### src/rtl/fp_pkg.sv
// Shared widths and output-stage state for the floating-point multiplier arbiter.
package fp_pkg;

  localparam int EXP_WIDTH_DEF  = 8;
  localparam int MANT_WIDTH_DEF = 23;
  localparam int NUM_REQ_DEF    = 4;

  typedef enum logic {
    EMPTY = 1'b0,
    FULL  = 1'b1
  } out_state_e;

endpackage

### src/rtl/fp_mul_arbiter_fpmul.sv
// Combinational IEEE-754 style multiplier: round-to-nearest-even, subnormal inputs,
// results below the normal range flush to signed zero and raise underflow.
module floating_point_multiplier #(
  parameter int ExponentWidth = 8,
  parameter int MantissaWidth = 23
) (
  input  logic [ExponentWidth+MantissaWidth:0] a_i,
  input  logic [ExponentWidth+MantissaWidth:0] b_i,
  output logic [ExponentWidth+MantissaWidth:0] p_o,
  output logic                                 underflow_o,
  output logic                                 overflow_o,
  output logic                                 invalid_o
);
  localparam int EW   = ExponentWidth;
  localparam int MW   = MantissaWidth;
  localparam int W    = EW + MW + 1;
  localparam int PW   = 2 * (MW + 1);
  localparam int BIAS = (1 << (EW - 1)) - 1;
  localparam int EMAX = (1 << EW) - 1;

  logic [EW-1:0] ea_s, eb_s;
  logic [MW-1:0] ma_s, mb_s;
  logic          sign_s, a_nan_s, b_nan_s, a_inf_s, b_inf_s, a_zero_s, b_zero_s;
  logic [PW-1:0] prod_s, norm_s;
  logic [MW:0]   mant_r_s;
  logic          round_s;
  int            lead_s, exp_s;

  assign sign_s   = a_i[W-1] ^ b_i[W-1];
  assign ea_s     = a_i[W-2:MW];
  assign eb_s     = b_i[W-2:MW];
  assign ma_s     = a_i[MW-1:0];
  assign mb_s     = b_i[MW-1:0];
  assign a_nan_s  = (ea_s == {EW{1'b1}}) && (ma_s != '0);
  assign b_nan_s  = (eb_s == {EW{1'b1}}) && (mb_s != '0);
  assign a_inf_s  = (ea_s == {EW{1'b1}}) && (ma_s == '0);
  assign b_inf_s  = (eb_s == {EW{1'b1}}) && (mb_s == '0);
  assign a_zero_s = (ea_s == '0) && (ma_s == '0);
  assign b_zero_s = (eb_s == '0) && (mb_s == '0);
  assign prod_s   = PW'({ea_s != '0, ma_s}) * PW'({eb_s != '0, mb_s});

  // Normalise on the leading one so subnormal operands land correctly, then round.
  always_comb begin
    lead_s = 0;
    for (int i = 0; i < PW; i++) begin
      lead_s = prod_s[i] ? i : lead_s;
    end
    norm_s   = prod_s << (PW - 1 - lead_s);
    round_s  = norm_s[PW-2-MW] & ((|norm_s[PW-3-MW:0]) | norm_s[PW-1-MW]);
    mant_r_s = {1'b0, norm_s[PW-2 -: MW]} + {{MW{1'b0}}, round_s};
    exp_s    = ((ea_s == '0) ? 1 : int'(ea_s)) + ((eb_s == '0) ? 1 : int'(eb_s))
               - BIAS + lead_s - (PW - 2) + int'(mant_r_s[MW]);
  end

  always_comb begin
    p_o         = '0;
    underflow_o = 1'b0;
    overflow_o  = 1'b0;
    invalid_o   = 1'b0;
    // NaNs are returned as the canonical quiet NaN carrying the NaN operand's sign.
    if (a_nan_s) begin
      p_o       = {a_i[W-1], {EW{1'b1}}, 1'b1, {(MW-1){1'b0}}};
      invalid_o = 1'b1;
    end else if (b_nan_s) begin
      p_o       = {b_i[W-1], {EW{1'b1}}, 1'b1, {(MW-1){1'b0}}};
      invalid_o = 1'b1;
    end else if ((a_inf_s && b_zero_s) || (b_inf_s && a_zero_s)) begin
      p_o       = {1'b0, {EW{1'b1}}, 1'b1, {(MW-1){1'b0}}};
      invalid_o = 1'b1;
    end else if (a_inf_s || b_inf_s) begin
      p_o        = {sign_s, {EW{1'b1}}, {MW{1'b0}}};
      overflow_o = 1'b1;
    end else if (a_zero_s || b_zero_s) begin
      p_o = {sign_s, {(W-1){1'b0}}};
    end else if (exp_s >= EMAX) begin
      p_o        = {sign_s, {EW{1'b1}}, {MW{1'b0}}};
      overflow_o = 1'b1;
    end else if (exp_s <= 0) begin
      p_o         = {sign_s, {(W-1){1'b0}}};
      underflow_o = 1'b1;
    end else begin
      p_o = {sign_s, exp_s[EW-1:0], mant_r_s[MW-1:0]};
    end
  end

endmodule

### src/rtl/fp_mul_arbiter_rr.sv
// Round-robin requester selection: first active request at or after ptr_i, wrapping.
module rr_arbiter #(
  parameter int NumReq   = 4,
  parameter int IdxWidth = 2
) (
  input  logic [NumReq-1:0]   req_i,
  input  logic [IdxWidth-1:0] ptr_i,
  output logic [NumReq-1:0]   grant_o,
  output logic [IdxWidth-1:0] idx_o,
  output logic                valid_o
);

  // Scan from the farthest offset down so the nearest request to ptr_i wins.
  always_comb begin
    grant_o = '0;
    idx_o   = '0;
    valid_o = 1'b0;
    for (int off = NumReq - 1; off >= 0; off--) begin
      if (req_i[(int'(ptr_i) + off) % NumReq]) begin
        idx_o   = IdxWidth'((int'(ptr_i) + off) % NumReq);
        valid_o = 1'b1;
      end else begin
        idx_o   = idx_o;
      end
    end
    grant_o[idx_o] = valid_o;
  end

endmodule

### src/rtl/fp_mul_arbiter.sv
// N requesters share one multiplier through a round-robin grant and a 1-entry output stage.
// Optional sticky exception flags are built when FP_MUL_ARB_STICKY_FLAGS_EN is defined.
module fp_mul_arbiter
  import fp_pkg::*;
#(
  parameter int ExponentWidth = EXP_WIDTH_DEF,
  parameter int MantissaWidth = MANT_WIDTH_DEF,
  parameter int NumRequesters = NUM_REQ_DEF
) (
  input  logic                                                       clk,
  input  logic                                                       rst,
  input  logic [NumRequesters-1:0]                                   req_valid,
  output logic [NumRequesters-1:0]                                   req_ready,
  input  logic [NumRequesters*(ExponentWidth+MantissaWidth+1)-1:0]   req_a,
  input  logic [NumRequesters*(ExponentWidth+MantissaWidth+1)-1:0]   req_b,
  output logic                                                       resp_valid,
  input  logic                                                       resp_ready,
  output logic [ExponentWidth+MantissaWidth:0]                       resp_data,
  output logic [$clog2(NumRequesters)-1:0]                           resp_id,
  output logic                                                       resp_underflow,
  output logic                                                       resp_overflow,
  output logic                                                       resp_invalid
`ifdef FP_MUL_ARB_STICKY_FLAGS_EN
  ,
  input  logic                                                       flags_clear,
  output logic                                                       sticky_underflow,
  output logic                                                       sticky_overflow,
  output logic                                                       sticky_invalid
`endif
);
  localparam int W  = ExponentWidth + MantissaWidth + 1;
  localparam int IW = $clog2(NumRequesters);

  out_state_e             state_q, state_d;
  logic [IW-1:0]          ptr_q, ptr_d, gidx_s, id_q;
  logic [NumRequesters-1:0] grant_s;
  logic                   any_s, can_accept_s, xfer_s;
  logic [W-1:0]           a_sel_s, b_sel_s, prod_s, data_q;
  logic                   uf_s, of_s, inv_s, uf_q, of_q, inv_q;

  rr_arbiter #(.NumReq(NumRequesters), .IdxWidth(IW)) u_rr (
    .req_i(req_valid), .ptr_i(ptr_q), .grant_o(grant_s), .idx_o(gidx_s), .valid_o(any_s)
  );

  assign a_sel_s = req_a[gidx_s*W +: W];
  assign b_sel_s = req_b[gidx_s*W +: W];

  floating_point_multiplier #(.ExponentWidth(ExponentWidth), .MantissaWidth(MantissaWidth)) u_mul (
    .a_i(a_sel_s), .b_i(b_sel_s), .p_o(prod_s),
    .underflow_o(uf_s), .overflow_o(of_s), .invalid_o(inv_s)
  );

  assign can_accept_s = (state_q == EMPTY) || resp_ready;
  assign req_ready    = (can_accept_s && !rst) ? grant_s : '0;
  assign xfer_s       = any_s && can_accept_s && !rst;

  always_comb begin
    state_d = state_q;
    ptr_d   = ptr_q;
    case (state_q)
      EMPTY:   state_d = xfer_s ? FULL : EMPTY;
      FULL:    state_d = (xfer_s || !resp_ready) ? FULL : EMPTY;
      default: state_d = EMPTY;
    endcase
    if (xfer_s) begin
      ptr_d = (gidx_s == IW'(NumRequesters - 1)) ? '0 : gidx_s + IW'(1);
    end else begin
      ptr_d = ptr_q;
    end
  end

  always_ff @(posedge clk) begin
    if (rst) begin
      state_q <= EMPTY;
      ptr_q   <= '0;
      data_q  <= '0;
      id_q    <= '0;
      uf_q    <= 1'b0;
      of_q    <= 1'b0;
      inv_q   <= 1'b0;
    end else begin
      state_q <= state_d;
      ptr_q   <= ptr_d;
      if (xfer_s) begin
        data_q <= prod_s;
        id_q   <= gidx_s;
        uf_q   <= uf_s;
        of_q   <= of_s;
        inv_q  <= inv_s;
      end
    end
  end

  assign resp_valid     = (state_q == FULL);
  assign resp_data      = data_q;
  assign resp_id        = id_q;
  assign resp_underflow = uf_q;
  assign resp_overflow  = of_q;
  assign resp_invalid   = inv_q;

`ifdef FP_MUL_ARB_STICKY_FLAGS_EN
  logic [2:0] sticky_q, sticky_d;
  logic       fire_s;

  assign fire_s = resp_valid && resp_ready;

  // A flag raised on the same cycle as flags_clear survives the clear.
  always_comb begin
    sticky_d = flags_clear ? 3'b000 : sticky_q;
    if (fire_s) begin
      sticky_d = sticky_d | {uf_q, of_q, inv_q};
    end else begin
      sticky_d = sticky_d;
    end
  end

  always_ff @(posedge clk) begin
    if (rst) begin
      sticky_q <= 3'b000;
    end else begin
      sticky_q <= sticky_d;
    end
  end

  assign sticky_underflow = sticky_q[2];
  assign sticky_overflow  = sticky_q[1];
  assign sticky_invalid   = sticky_q[0];
`endif

endmodule

### config.mk
export PLATFORM = asap7
export DESIGN_NAME = fp_mul_arbiter
export DESIGN_NICKNAME = d
export VERILOG_FILES = /design/src/rtl/fp_pkg.sv /design/src/rtl/fp_mul_arbiter_fpmul.sv /design/src/rtl/fp_mul_arbiter_rr.sv /design/src/rtl/fp_mul_arbiter.sv
export SDC_FILE = /design/constraint.sdc
export NUM_CORES = 2
export LEC_CHECK = 0
export BUFFER_PORTS_ARGS = -buffer_cell BUFx2_ASAP7_75t_R
export CELL_PAD_IN_SITES_DETAIL_PLACEMENT = 0
export CELL_PAD_IN_SITES_GLOBAL_PLACEMENT = 1
export CORE_AREA = 1 1 33.8 34
export CORNER = BC
export DETAILED_ROUTE_END_ITERATION = 16
export DIE_AREA = 0 0 34.8 35
export GPL_ROUTABILITY_DRIVEN = 0
export MAX_ROUTING_LAYER = M5
export PLACE_DENSITY_LB_ADDON = 0.2
export SLEW_MARGIN = 30
export SYNTH_ARGS = -nofsm -noshare
export SYNTH_HDL_FRONTEND = slang
export SYNTH_HIERARCHICAL = 1
export SYNTH_MINIMUM_KEEP_SIZE = 0
export SYNTH_SLANG_ARGS = --single-unit
### constraint.sdc
# times in ps, capacitances in fF
create_clock -name clk -period 1860 [get_ports clk]
set_clock_uncertainty 20 [all_clocks]
set_input_delay 372 -clock clk [delete_from_list [all_inputs] [get_ports clk]]
set_output_delay 372 -clock clk [all_outputs]
set_load 2 [all_outputs]
==> flow_summary.json <==
{
  "status": "complete, no violations",
  "finalInstanceArea_um2": 539,
  "wl_m4_um": 822,
  "slew_headroom_pct": 31.2,
  "cts_buffer_depth": 2,
  "critPathMaxStageDelay_ps": 46,
  "wirelength_m2_um": 4810,
  "die_h_um": 35,
  "vias": 38500,
  "hold_path_class": "flop to flop",
  "routed_via_density": 7.00,
  "grt_pass1_wl_um": 19100,
  "layout.area.seq_um2": 11.7,
  "grt_pass1_vias": 35500,
  "setup_violations": 0,
  "layout_commonest_cell": "INVx1",
  "setup.worst_path.end_class": "flop",
  "rows": 121,
  "clockRootBuffer": "BUFx8",
  "reg2reg_to": "resp_data[2]",
  "slew_violations": 0,
  "synthToLayoutAreaGrowth_pct": 17.6,
  "die_area_um2": 1220,
  "async_flop_share_pct": 0,
  "holdBufCountCts": 0,
  "clk_latency_ps": 36,
  "io_pins": 305,
  "rsz0062_at_grt": "true",
  "clk_pin_slew_worst_paths_ps": 11,
  "core_area_um2": 1070,
  "reg2regPathDepth": 69,
  "syn_avg_cell_area_um2": 0.103,
  "wl_m3_um": 6750,
  "dpl-instance-area_um2": 524,
  "grt_overflow": 0,
  "fin_crit_sh_pct": 98.4,
  "worstHoldStart": "ptr_q[0]",
  "dp_hpwl_um": 11100,
  "grt_max_degree": 43,
  "routed_wl_um": 12900,
  "path_buf_inv": 14,
  "worstPathArrival_ps": 1839,
  "n_fill_cell": 6363,
  "syn_nets": 5179,
  "antenna_cells": 0,
  "tightest_slew_ps": 220,
  "timing.fmax_mhz": 546,
  "fin_nets": 5941,
  "worstPathMaxFanout": 25,
  "synthDistinctLibCells": 51,
  "synthCells": 4435,
  "ys.flop_type": "DFFHQNx1",
  "numCtsBuffers": 5,
  "track_usage_pct": 15.7,
  "drive_above_1_share_pct": 47.4,
  "holdPathStages": 1,
  "wire_per_inst_um": 2.34,
  "r2r_start": "ptr_q[0]",
  "cpLargestDelayFamily": "compound AO/OA/AOI/OAI gates",
  "die_x_um": 34.8,
  "h-tree-depth": 2,
  "crit_type": "input pin to flop",
  "tritoncts": "done",
  "hold_violations": 0,
  "r2r_setup_slack_ps": 291,
  "multi_input_area_um2": 380,
  "drtIter0Drc": 818,
  "first_pass_iters": 4,
  "finalCoreUtilization_pct": 50.4,
  "ys_ff_latch": 40,
  "io_buffers": 304,
  "crit_top_cell": "AO221x1",
  "crit_path_start_kind": "input pin",
  "drc": 0,
  "cpMaxStageDelayCell": "FAx1",
  "synthesis.area_um2": 458,
  "final_cell_mix": "INVx1, AND2x2, BUFx3, FAx1, BUFx2",
  "yosysWarnings": 34,
  "ant_nets": 0,
  "top_layer": "M5",
  "cap_violations": 0,
  "post-route-min-period_ps": 1830,
  "worstHoldEndpoint": "ptr_q[0]",
  "ys_seq_area_share_pct": 2.55,
  "initial_core_util_pct": 42.9,
  "cp.required_ps": 1868,
  "cts_num_sinks": 40
}
-- per-stage QoR --
step | std cells | hold WS, ps | setup TNS (ps) | worst slack [ps]
finish | 5501 | 22.6 | 0 | 29.6
global route | 5501 | 24.2 | -112 | -6.84
CTS | 5390 | 22.0 | 0 | 11.5
detailed placement | 5382 | 21.1 | -728 | -27.9
global placement | 5380 | 21.1 | -623 | -24.9
floorplan | 4435 | 19.2 | -830 | -38.2
-- Yosys cell counts, types with 38 or more instances --
library cell / n / area share (%)
AND2x2: 655 / 13
AND3x1: 101 / 1.9
AND4x1: 80 / 1.8
AO21x1: 211 / 4.0
AOI21x1: 46 / 1.2
BUFx2: 237 / 3.8
DFFHQNx1: 40 / 2.5
FAx1: 481 / 21
INVx1: 1053 / 10
NAND2x1: 277 / 5.3
NOR2x1: 133 / 2.5
NOR2x2: 64 / 2.0
OA211x2: 192 / 4.9
OA21x2: 73 / 1.6
OAI21x1: 38 / 0.97
OR2x2: 69 / 1.3
OR3x1: 70 / 1.3
OR4x1: 47 / 1.0
XNOR2x2: 136 / 4.8
XOR2x2: 118 / 4.1
-- layout make-up --
class                   instances  share of cell area [%]
flip-flops and latches         40                    2.17
multi-input cells            3079                    70.5
repair buffers               1016                    16.9
inverters                    1055                    8.58
clock buffers                   8                   0.211
well taps                     303                    1.64
-- metal layers --
layer	up-vias	track usage, %
M1	14400	-
M2	21800	28.2
M3	1940	26.4
M4	344	1.16
M5	0	2.32
M6	0	-
M7	-	-
-- state kept, by name, indices dropped and copies added (netlist names) --
signal          flops
ptr_q               2
resp_valid          1
resp_invalid        1
resp_data          32
resp_overflow       1
resp_id             2
resp_underflow      1
-- kinds of logic after synthesis --
family | Yosys count | share of synthesized area [%]
buffers and inverters | 1323 | 15.1
flip-flops | 40 | 2.55
AND/OR/NAND/NOR | 1549 | 31.4
adder cells (fa/ha/maj) | 508 | 22.2
AO/OA/AOI/OAI | 758 | 19.8
XOR/XNOR | 257 | 9.00
-- how the worst max path moves through the flow --
stage	from	endpoint	slack, ps	cells after the start
after global routing	req_valid[0]	resp_data[0]	-7	69
after global placement	req_valid[0]	resp_data[19]	-25	64
after floorplan	req_valid[0]	resp_data[21]	-38	69
after CTS	req_valid[0]	resp_data[10]	12	64
final	req_valid[0]	resp_data[2]	30	69
after detailed placement	req_valid[0]	resp_data[10]	-28	64
-- what timing repair did --
| action | CTS | global route |
|---|---|---|
| endpoints found under the setup margin | 0 | 33 |
| gates resized for setup | 0 | 84 |
| setup buffers | 0 | 93 |
Power is not shown: default switching activity piles up to over one toggle a cycle in this logic, so the estimate is an artifact.
